===== src/rtl/ground_texel_fetch_if.sv =====
// Bus bundle for ground_texel_fetch.
//   in_*      : clipped ground sample from the ground-validity stage (in_en/in_ready)
//   map_*     : read port towards the synchronous maze map memory
//   out_*     : shaded texel towards the pixel writer (out_valid/out_ready)
//   drop_cnt  : saturating count of out-of-range samples
// slave  = the texel fetch block itself, master = its environment.
interface ground_texel_fetch_if;
  logic signed [9:0] in_x;
  logic signed [9:0] in_y;
  logic signed [9:0] in_z;
  logic signed [9:0] in_p;
  logic              in_en;
  logic              in_ready;
  logic [6:0]        map_addr;
  logic              map_rd;
  logic [3:0]        map_data;
  logic signed [9:0] out_p;
  logic [11:0]       out_color;
  logic              out_valid;
  logic              out_ready;
  logic [15:0]       drop_cnt;

  modport slave (
    input  in_x, in_y, in_z, in_p, in_en,
    output in_ready,
    output map_addr, map_rd,
    input  map_data,
    output out_p, out_color, out_valid,
    input  out_ready,
    output drop_cnt
  );

  modport master (
    output in_x, in_y, in_z, in_p, in_en,
    input  in_ready,
    input  map_addr, map_rd,
    output map_data,
    input  out_p, out_color, out_valid,
    output out_ready,
    input  drop_cnt
  );
endinterface


===== src/rtl/ground_texel_fetch.sv =====
// Ground texel fetch: looks up the maze cell under a ground-plane sample and
// shades it (floor checker / wall base / exit), then queues {p, colour} in a
// small first-word-fall-through FIFO towards the pixel writer.
// Ports:
//   clk    system clock
//   rst_n  asynchronous active-low reset
//   bus    ground_texel_fetch_if.slave (sample in, map read port, texel out,
//          drop counter)
// Pipeline: accept -> map read issued (stage 0) -> map data returns (stage 1)
// -> FIFO write. Upstream is throttled by credits so the FIFO never overflows.
module ground_texel_fetch #(
  parameter int          FIFO_DEPTH = 4,
  parameter logic [11:0] FLOOR_A    = 12'hAAA,
  parameter logic [11:0] FLOOR_B    = 12'h777,
  parameter logic [11:0] WALL_COLOR = 12'h642,
  parameter logic [11:0] EXIT_COLOR = 12'h0F0
) (
  input logic             clk,
  input logic             rst_n,
  ground_texel_fetch_if.slave bus
);

  localparam int PW = (FIFO_DEPTH > 1) ? $clog2(FIFO_DEPTH) : 1;
  localparam int CW = PW + 1;
  localparam int SW = CW + 1;

  // registered state
  logic              up_q, up_d;
  logic              s0_v_q, s0_v_d;
  logic              s0_tx4_q, s0_tx4_d;
  logic              s0_ty4_q, s0_ty4_d;
  logic [9:0]        s0_p_q, s0_p_d;
  logic              s1_v_q, s1_v_d;
  logic              s1_tx4_q, s1_tx4_d;
  logic              s1_ty4_q, s1_ty4_d;
  logic [9:0]        s1_p_q, s1_p_d;
  logic [6:0]        map_addr_q, map_addr_d;
  logic              map_rd_q, map_rd_d;
  logic [PW-1:0]     wr_ptr_q, wr_ptr_d;
  logic [PW-1:0]     rd_ptr_q, rd_ptr_d;
  logic [CW-1:0]     count_q, count_d;
  logic [15:0]       drop_q, drop_d;
  logic [21:0]       fifo_mem_q [FIFO_DEPTH];

  // combinational helpers
  logic              in_range_s;
  logic [SW-1:0]     occ_s;
  logic              in_ready_s;
  logic              accept_ok_s;
  logic              drop_s;
  logic [6:0]        addr_s;
  logic [11:0]       colour_s;
  logic              push_s;
  logic              pop_s;
  logic              out_valid_s;
  logic [21:0]       head_s;
  logic              unused_s;

  // Only bit 4 of each texel offset matters for the checker; the rest and z
  // are deliberately ignored.
  assign unused_s = ^{bus.in_z, bus.in_x[3:0], bus.in_y[3:0]};

  // Input qualification, credit check and map address generation.
  always_comb begin
    in_range_s  = ~bus.in_x[9] && (bus.in_x[8:0] <= 9'd320) &&
                  ~bus.in_y[9] && (bus.in_y[8:0] <= 9'd320);
    // Every sample in the pipeline already owns a FIFO slot.
    occ_s       = SW'(count_q) + SW'(s0_v_q) + SW'(s1_v_q);
    in_ready_s  = up_q && (occ_s < SW'(FIFO_DEPTH));
    accept_ok_s = bus.in_en && in_ready_s && in_range_s;
    drop_s      = bus.in_en && in_ready_s && ~in_range_s;
    // Cells are 32 map units; the map is 11 cells wide, row-major.
    addr_s      = ({3'b000, bus.in_y[8:5]} * 7'd11) + {3'b000, bus.in_x[8:5]};
  end

  // Texel shading from the returned cell type.
  always_comb begin
    case (bus.map_data)
      4'h0:    colour_s = (s1_tx4_q ^ s1_ty4_q) ? FLOOR_A : FLOOR_B;
      4'hF:    colour_s = EXIT_COLOR;
      default: colour_s = WALL_COLOR;
    endcase
  end

  // FIFO handshake terms and head view.
  always_comb begin
    out_valid_s = (count_q != CW'(0));
    push_s      = s1_v_q;
    pop_s       = out_valid_s && bus.out_ready;
    head_s      = fifo_mem_q[rd_ptr_q];
  end

  // Next-state logic for pipeline, map port, FIFO bookkeeping and drop counter.
  always_comb begin
    up_d       = 1'b1;
    s0_v_d     = accept_ok_s;
    map_rd_d   = accept_ok_s;
    s1_v_d     = s0_v_q;
    s1_tx4_d   = s0_tx4_q;
    s1_ty4_d   = s0_ty4_q;
    s1_p_d     = s0_p_q;
    if (accept_ok_s) begin
      map_addr_d = addr_s;
      s0_tx4_d   = bus.in_x[4];
      s0_ty4_d   = bus.in_y[4];
      s0_p_d     = bus.in_p;
    end else begin
      map_addr_d = map_addr_q;
      s0_tx4_d   = s0_tx4_q;
      s0_ty4_d   = s0_ty4_q;
      s0_p_d     = s0_p_q;
    end

    if (drop_s && (drop_q != 16'hFFFF)) begin
      drop_d = drop_q + 16'd1;
    end else begin
      drop_d = drop_q;
    end

    if (push_s) begin
      wr_ptr_d = wr_ptr_q + PW'(1);
    end else begin
      wr_ptr_d = wr_ptr_q;
    end

    if (pop_s) begin
      rd_ptr_d = rd_ptr_q + PW'(1);
    end else begin
      rd_ptr_d = rd_ptr_q;
    end

    case ({push_s, pop_s})
      2'b10:   count_d = count_q + CW'(1);
      2'b01:   count_d = count_q - CW'(1);
      default: count_d = count_q;
    endcase
  end

  // State registers; up_q holds off in_ready until the first clock after reset.
  always_ff @(posedge clk or negedge rst_n) begin
    if (!rst_n) begin
      up_q       <= 1'b0;
      s0_v_q     <= 1'b0;
      s0_tx4_q   <= 1'b0;
      s0_ty4_q   <= 1'b0;
      s0_p_q     <= 10'd0;
      s1_v_q     <= 1'b0;
      s1_tx4_q   <= 1'b0;
      s1_ty4_q   <= 1'b0;
      s1_p_q     <= 10'd0;
      map_addr_q <= 7'd0;
      map_rd_q   <= 1'b0;
      wr_ptr_q   <= PW'(0);
      rd_ptr_q   <= PW'(0);
      count_q    <= CW'(0);
      drop_q     <= 16'd0;
    end else begin
      up_q       <= up_d;
      s0_v_q     <= s0_v_d;
      s0_tx4_q   <= s0_tx4_d;
      s0_ty4_q   <= s0_ty4_d;
      s0_p_q     <= s0_p_d;
      s1_v_q     <= s1_v_d;
      s1_tx4_q   <= s1_tx4_d;
      s1_ty4_q   <= s1_ty4_d;
      s1_p_q     <= s1_p_d;
      map_addr_q <= map_addr_d;
      map_rd_q   <= map_rd_d;
      wr_ptr_q   <= wr_ptr_d;
      rd_ptr_q   <= rd_ptr_d;
      count_q    <= count_d;
      drop_q     <= drop_d;
    end
  end

  // FIFO storage; contents are don't-care while the count says empty.
  always_ff @(posedge clk) begin
    if (push_s) begin
      fifo_mem_q[wr_ptr_q] <= {s1_p_q, colour_s};
    end
  end

  // Head is masked when empty so the outputs read zero after reset.
  assign bus.in_ready  = in_ready_s;
  assign bus.map_addr  = map_addr_q;
  assign bus.map_rd    = map_rd_q;
  assign bus.out_valid = out_valid_s;
  assign bus.out_p     = out_valid_s ? head_s[21:12] : 10'd0;
  assign bus.out_color = out_valid_s ? head_s[11:0]  : 12'd0;
  assign bus.drop_cnt  = drop_q;

endmodule


===== src/flat_wrapper.sv =====
// flat-port wrapper written by rule: the top's interface ports become plain ports
module ground_texel_fetch_flat 
#(
  parameter int          FIFO_DEPTH = 4,
  parameter logic [11:0] FLOOR_A    = 12'hAAA,
  parameter logic [11:0] FLOOR_B    = 12'h777,
  parameter logic [11:0] WALL_COLOR = 12'h642,
  parameter logic [11:0] EXIT_COLOR = 12'h0F0
)
  (clk, rst_n, bus_in_x, bus_in_y, bus_in_z, bus_in_p, bus_in_en, bus_in_ready, bus_map_addr, bus_map_rd, bus_map_data, bus_out_p, bus_out_color, bus_out_valid, bus_out_ready, bus_drop_cnt);
  ground_texel_fetch_if bus_i ();
  input logic clk;
  input logic rst_n;
  input wire logic [$bits(bus_i.in_x)-1:0] bus_in_x;
  input wire logic [$bits(bus_i.in_y)-1:0] bus_in_y;
  input wire logic [$bits(bus_i.in_z)-1:0] bus_in_z;
  input wire logic [$bits(bus_i.in_p)-1:0] bus_in_p;
  input wire logic [$bits(bus_i.in_en)-1:0] bus_in_en;
  output wire logic [$bits(bus_i.in_ready)-1:0] bus_in_ready;
  output wire logic [$bits(bus_i.map_addr)-1:0] bus_map_addr;
  output wire logic [$bits(bus_i.map_rd)-1:0] bus_map_rd;
  input wire logic [$bits(bus_i.map_data)-1:0] bus_map_data;
  output wire logic [$bits(bus_i.out_p)-1:0] bus_out_p;
  output wire logic [$bits(bus_i.out_color)-1:0] bus_out_color;
  output wire logic [$bits(bus_i.out_valid)-1:0] bus_out_valid;
  input wire logic [$bits(bus_i.out_ready)-1:0] bus_out_ready;
  output wire logic [$bits(bus_i.drop_cnt)-1:0] bus_drop_cnt;
  assign bus_i.in_x = bus_in_x;
  assign bus_i.in_y = bus_in_y;
  assign bus_i.in_z = bus_in_z;
  assign bus_i.in_p = bus_in_p;
  assign bus_i.in_en = bus_in_en;
  assign bus_in_ready = bus_i.in_ready;
  assign bus_map_addr = bus_i.map_addr;
  assign bus_map_rd = bus_i.map_rd;
  assign bus_i.map_data = bus_map_data;
  assign bus_out_p = bus_i.out_p;
  assign bus_out_color = bus_i.out_color;
  assign bus_out_valid = bus_i.out_valid;
  assign bus_i.out_ready = bus_out_ready;
  assign bus_drop_cnt = bus_i.drop_cnt;
  ground_texel_fetch #(.FIFO_DEPTH(FIFO_DEPTH), .FLOOR_A(FLOOR_A), .FLOOR_B(FLOOR_B), .WALL_COLOR(WALL_COLOR), .EXIT_COLOR(EXIT_COLOR)) u_core (.clk(clk), .rst_n(rst_n), .bus(bus_i));
endmodule

===== config.mk =====
export PLATFORM = ihp-sg13g2
export DESIGN_NAME = ground_texel_fetch_flat
export DESIGN_NICKNAME = d
export VERILOG_FILES = /design/src/rtl/ground_texel_fetch_if.sv /design/src/rtl/ground_texel_fetch.sv /design/src/flat_wrapper.sv
export SDC_FILE = /design/constraint.sdc
export NUM_CORES = 1
export LEC_CHECK = 0
export BUFFER_PORTS_ARGS = -buffer_cell sg13g2_buf_2
export CORE_ASPECT_RATIO = 1.25
export CORE_UTILIZATION = 35
export DETAILED_ROUTE_END_ITERATION = 8
export GPL_TIMING_DRIVEN = 0
export HOLD_SLACK_MARGIN = 0.06
export PLACE_DENSITY_LB_ADDON = 0.15
export SLEW_MARGIN = 30
export SYNTH_ARGS = -nofsm -noshare
export SYNTH_HDL_FRONTEND = slang
export SYNTH_SLANG_ARGS = --single-unit

===== constraint.sdc =====
create_clock -name clk -period 1.2 [get_ports clk]
set_input_delay 0.18 -clock clk [delete_from_list [all_inputs] [get_ports clk]]
set_output_delay 0.18 -clock clk [all_outputs]
set_load 0.05 [all_outputs]

==> flow_summary.json, run 1 <==
{
  "status": "finished, violations left",
  "violations": "max-fanout violations, negative setup slack",
  "cts_made_buffers": 49,
  "relSlewSlack": 0.865,
  "grt_max_degree": 17,
  "grt_overflow": 0,
  "hold_ws_ps": 97.2,
  "io_buffer_count": 82,
  "crit_type": "reg2out",
  "grt_first_pass_wirelength_mm": 32.8,
  "synth_cell_types": 36,
  "cpMostUsedCell": "buf_8",
  "ctsHtreeMaxLevel": 5,
  "area_delta_synth_final_pct": 42.8,
  "arrival_ps": 1240,
  "routed-via-count": 4359,
  "finClkSkew_ps": 12.2,
  "avgRoutedWirePerCell_um": 27.0,
  "synthTopCellsByArea": "dfrbpq_1 58%, mux2_1 10%, mux4_1 6.3%",
  "antennaDiodeCount": 0,
  "root_buffer": "buf_8",
  "hold_viol_final": 0,
  "critPathLaunch": "u_core.count_q[0]$_DFFE_PN0P_",
  "start_util": 0.359,
  "startpoint_type": "register",
  "synth_common_cells": "129 x dfrbpq_1, 62 x mux2_1, 48 x nand2_1",
  "ys.flop_type": "dfrbpq_1",
  "taps": 0,
  "required_ps": 1020,
  "synth_top_cell_by_area": "dfrbpq_1",
  "tns_ps": -7510,
  "viasPerCell": 5.57,
  "maxCapViolCount": 0,
  "max_freq_mhz": 704,
  "finalMaxSlewViolations": 0,
  "fin_crit_sh": 1.18,
  "drc": 0,
  "hpwl_mm": 15.2,
  "fin_crit_ps": 1420,
  "place_area_um2": 12500,
  "clkTransAtPathRegs_ps": 20,
  "clock_sinks": 129,
  "rows": 51,
  "drtIter0Drc": 158,
  "antenna_left": 0,
  "endpoint_kind": "output pin",
  "grt_pass1_vias": 4825,
  "nets": 829,
  "path_delay_family": "buffers and inverters",
  "tritoncts": "built",
  "fillers": 1630,
  "worst_pin_slew_ps": 338,
  "clockBufferDepth": 3,
  "yosys_warnings": 1,
  "synth_area_per_cell_um2": 21.9,
  "antenna_found_initial": 0,
  "ys_seq_area_frac": 0.580,
  "synth_top_cell_area_share": 0.580,
  "drive_gt1_frac": 0.287,
  "die_h_um": 232,
  "hold_class": "in2reg",
  "worstHoldStart": "bus_map_data[3]",
  "insertion_delay_ps": 370,
  "r2r_start": "u_core.count_q[0]$_DFFE_PN0P_",
  "gp_congestion": 0.563,
  "syn_inst": 497,
  "crit_fanout": 4,
  "die_w_um": 193,
  "rsz0062_at_grt": "yes",
  "dr.pass1.iters": 4,
  "finalSetupViolations": 55,
  "crit_slowest_cell": "dfrbpq_2",
  "fin_area_um2": 15600,
  "synth_area_um2": 10900,
  "core-area_um2": 30400,
  "routed_wl_mm": 21.1,
  "drv_fanout": 1,
  "cp_cell_sequence": "buf_1 > or3_2 > buf_8 > buf_16 > and2_2 > buf_2 > buf_8",
  "top_level_ports": 96,
  "setup_slack_ps": -220,
  "grt_usage": 0.0643,
  "synth.most_common_cell": "dfrbpq_1",
  "cp_num_buf_inv": 5,
  "vdd_drop_max_mv": 22.1,
  "power_density_nw_per_um2": 1130,
  "ys_ff_latch": 129,
  "max_stage_delay_ps": 190,
  "power.leakage_nw": 1070,
  "die_area_um2": 44800
}
-- worst min-delay path: stages --
cell	delay, ps
buf_2	60
nor4_1	70
nand2_1	60
o21ai_1	60
-- area by class of cell --
class	instances	area, um2	share of cell area
sequential	129	6350	0.408
multi-input combinational	317	4230	0.272
timing repair buffer	169	2380	0.153
clock buffer	52	1530	0.0980
tie	73	530	0.0340
buffer	30	468	0.0301
inverter	12	78.0	0.00501
clock inverter	1	5.44	0.000350
-- per-stage QoR --
step,setup WS (ps),std cells,total power [mW],utilization
final,-220,783,17.5,0.513
after detailed placement,-497,682,10.8,0.413
after CTS,-217,769,17.4,0.500
after floorplan,-164,569,9.96,-
after global routing,-279,783,18.2,0.513
after global placement,-293,651,10.7,0.406
-- kinds of logic after synthesis --
kind of cell | share of synthesized area
buf+inv | 0.0389
compound gates | 0.0562
mux | 0.166
other cells | 0.000666
simple gates | 0.116
xor+xnor | 0.0426
flops | 0.580
-- power breakdown --
part	switching (mW)	internal (mW)
registers	0.398	7.10
clock network	1.59	3.97
logic	1.89	2.56
total	3.88	13.6
-- routing by layer --
metal   wire [um]  track usage  up-vias
Metal4        247            0        0
Metal3       9090        0.100       38
Metal5          0            0        -
Metal1          -            -     2353
Metal2      11800        0.163     1968
-- cell usage in the layout, fill, tap and decap left out, types with 3 or more instances in the layout --
master           n
dfrbpq_1       114
tiehi           73
buf_2           71
buf_8           69
mux2_1          62
buf_1           55
o21ai_1         42
nand2_1         42
buf_16          28
xnor2_1         23
mux4_1          18
and2_1          18
buf_4           15
dfrbpq_2        15
a21oi_1         13
dlygate4sd3_1   13
inv_1           12
nand2b_1        11
xor2_1           9
nor2_1           8
nand3_1          8
and2_2           7
nand2_2          6
nand4_1          5
nor3_1           4
nor2b_1          4
and4_1           4
nor2_2           3
nor4_1           3
a22oi_1          3
and3_1           3
a21o_1           3
-- sequential cells by signal (all words and copies together) (netlist names) --
| register | count |
|---|---|
| u_core.fifo_mem_q | 72 |
| u_core.bus.drop_cnt | 16 |
| u_core.s0_p_q | 10 |
| u_core.s1_p_q | 10 |
| u_core.bus.map_addr | 7 |
| u_core.count_q | 3 |
| u_core.rd_ptr_q | 2 |
| u_core.wr_ptr_q | 2 |
| u_core.push_s | 1 |
| u_core.s0_tx4_q | 1 |
| u_core.s0_ty4_q | 1 |
| u_core.s0_v_q | 1 |
| u_core.s1_tx4_q | 1 |
| u_core.s1_ty4_q | 1 |
| u_core.up_q | 1 |
-- worst paths after layout --
check | to | slack, ps | cells past startpoint
max | bus_out_color[2] | -220 | 7
min | u_core.fifo_mem_q[1][11]$_DFFE_PP_ | 100 | 4
max reg2reg | u_core.s0_p_q[2]$_DFFE_PN0P_ | -160 | 11
min reg2reg | u_core.s1_p_q[0]$_DFF_PN0_ | 200 | 0
max in group asynchronous | u_core.s0_p_q[8]$_DFFE_PN0P_ | 430 | 4
min in group asynchronous | u_core.s1_ty4_q$_DFF_PN0_ | 180 | 2
-- what timing repair did --
item / CTS / global route
pin swaps: 24 / 16
gates resized for setup: 106 / 44
setup buffers: 26 / 22
setup endpoints to repair: 87 / 105
hold buffers: 13 / 0
hold endpoints to repair: 14 / 0
(Power assumes the default switching activity.)
==> run 2: changes to the inputs <==
==> constraint.sdc (replaced) <==
create_clock -name clk -period 1.1 [get_ports clk]
set_input_delay 0.165 -clock clk [delete_from_list [all_inputs] [get_ports clk]]
set_output_delay 0.165 -clock clk [all_outputs]
set_load 0.05 [all_outputs]
==> run 2 against run 1 <==
The flow still finishes with violations (max-fanout violations, negative setup slack). Count of clock-buffer cells in the layout stayed put. Clock skew is 3.4 ps lower. Critical path type is now reg2reg. Routed wire length is 0.49% lower. Flip-flop and latch count stayed put. Critical path depth is 4 higher. Power is 10% higher. Largest power group unchanged. Setup slack worse by 80 ps. Register-to-register slack worse by 140 ps. Sequential power is 9.3% higher.
==> flow_summary.json, run 2 (synthesis results as in run 1) <==
{
  "hold_viol_final": 0,
  "grt_pass1_vias": 4776,
  "root_buffer": "buf_8",
  "tritoncts": "built",
  "reg2reg_setup_slack_ps": -300,
  "utilization": 0.518,
  "violations": "max-fanout violations, negative setup slack",
  "die_w_um": 193,
  "nets": 830,
  "final_cell_mix": "115 x dfrbpq_1, 73 x buf_8, 73 x tiehi, 70 x buf_2, 62 x mux2_1",
  "whs_endpoint": "u_core.fifo_mem_q[1][11]$_DFFE_PP_",
  "largest_register_ffs": 72,
  "clkTransAtPathRegs_ps": 30,
  "finClkSkew_ps": 8.80,
  "r2r_end": "u_core.bus.drop_cnt[5]$_DFFE_PN0P_",
  "clock_sinks": 129,
  "vdd_drop_max_mv": 43.2,
  "start_util": 0.359,
  "comb_power_share": 0.262,
  "antenna_found_initial": 0,
  "stdcell_count": 784,
  "grt_first_pass_wirelength_mm": 32.8,
  "grt_usage": 0.0645,
  "crit_type": "reg2reg",
  "worstHoldStart": "bus_map_data[3]",
  "ctsHtreeMaxLevel": 5,
  "status": "finished, violations left",
  "final_common_cell": "dfrbpq_1",
  "dpl.cell_count": 683,
  "drive_gt1_frac": 0.307,
  "die_area_um2": 44800,
  "tns_ps": -11960,
  "min_path_cells": 4,
  "gp_congestion": 0.535,
  "regMostFlops": "u_core.fifo_mem_q",
  "required_ps": 1350,
  "maxCapViolCount": 0,
  "drc": 0,
  "rsz0062_at_grt": "yes",
  "startpoint_type": "register",
  "setup_slack_ps": -299,
  "r2r_start": "u_core.count_q[0]$_DFFE_PN0P_",
  "routed-via-count": 4367,
  "power_density_nw_per_um2": 1230,
  "grt_max_degree": 17,
  "fin_crit_ps": 1400,
  "power.leakage_nw": 1060,
  "hpwl_mm": 15.2,
  "insertion_delay_ps": 370,
  "seq_area_um2": 6340,
  "dr.pass1.iters": 4,
  "hold_class": "in2reg",
  "max_freq_mhz": 715,
  "multi_input_area_um2": 4270,
  "taps": 0,
  "cts_made_buffers": 49,
  "crit_fanout": 6,
  "clockBufferDepth": 3,
  "fin_crit_sh": 1.27,
  "fillers": 1654,
  "switchingPower_mw": 4.27,
  "rows": 51,
  "avgRoutedWirePerCell_um": 26.8,
  "clockPowerShare": 0.314,
  "worst_pin_slew_ps": 320,
  "endpoint_kind": "register",
  "routed_wl_mm": 21.0,
  "die_h_um": 232,
  "p_int_mw": 15.1,
  "viasPerCell": 5.57,
  "swShare": 0.221,
  "drtIter0Drc": 156,
  "antennaDiodeCount": 0,
  "reg2reg_depth": 11,
  "io_buffer_count": 82,
  "area_delta_synth_final_pct": 44.3,
  "arrival_ps": 1640,
  "grt_overflow": 0,
  "finalSetupViolations": 59,
  "antenna_left": 0,
  "top_level_ports": 96,
  "p_seq_frac": 0.424,
  "finalMaxSlewViolations": 0,
  "drv_fanout": 1,
  "core-area_um2": 30400,
  "relSlewSlack": 0.872
}
==> run 2: worst max-delay path by stage <==
stage	start	endpoint	depth (start not counted)
floorplan	u_core.s0_v_q$_DFF_PN0_	u_core.bus.drop_cnt[10]$_DFFE_PN0P_	8
CTS	u_core.count_q[0]$_DFFE_PN0P_	bus_out_p[5]	6
finish	u_core.count_q[0]$_DFFE_PN0P_	u_core.bus.drop_cnt[5]$_DFFE_PN0P_	11
global route	u_core.count_q[0]$_DFFE_PN0P_	u_core.bus.drop_cnt[5]$_DFFE_PN0P_	11
detailed placement	bus_in_x[5]	u_core.s0_p_q[3]$_DFFE_PN0P_	10
global placement	u_core.count_q[0]$_DFFE_PN0P_	u_core.bus.drop_cnt[10]$_DFFE_PN0P_	9
==> run 2: metrics by stage <==
step / power, mW / setup WS, ps / hold WS (ps) / area, um2
after floorplan: 10.9 / -260 / 193 / 11700
after global placement: 11.7 / -376 / 199 / 12400
after detailed placement: 11.9 / -562 / 202 / 12700
after CTS: 19.1 / -306 / 68.3 / 15400
after global routing: 20.0 / -390 / 67.9 / 15700
final: 19.3 / -299 / 84.9 / 15700
==> run 2: repair_timing <==
action | CTS | global route
setup buffers | 36 | 11
pin swaps | 25 | 12
setup endpoints to repair | 116 | 95
hold buffers | 14 | 0
gates cloned | 0 | 0
resized for setup | 131 | 29
hold endpoints to repair | 16 | 0
==> run 2: area by class of cell <==
cell class / count / share of cell area
Inverter: 12 / 0.00496
Sequential cell: 129 / 0.403
Buffer: 29 / 0.0314
Multi-Input combinational cell: 317 / 0.271
Timing Repair Buffer: 171 / 0.158
Clock inverter: 1 / 0.000346
Tie cell: 73 / 0.0337
Clock buffer: 52 / 0.0970
==> run 2: metal layers <==
layer | vias up | track usage | routed length, um
Metal1 | 2355 | - | -
Metal2 | 1983 | 0.163 | 11800
Metal3 | 29 | 0.100 | 9070
Metal4 | 0 | 0 | 177
Metal5 | - | 0 | 0
==> run 2: power groups by stage <==
stage	sequential (mW)	clock [mW]	combinational (mW)
finish	8.20	6.06	5.07
global route	8.29	6.36	5.36
global placement	8.16	0	3.58
floorplan	8.31	0	2.63
CTS	8.19	6.13	4.81
detailed placement	8.20	0	3.72
==> run 2: critical path, cell delays in order, from the launching register on <==
cell and delay (ps):
dfrbpq_2 190, buf_2 80, o21ai_1 110, a21oi_2 90, or3_1 170, nor3_2 130, and2_1 130, buf_8 80
buf_1 80, buf_8 80, nand2_2 50, xnor2_1 80
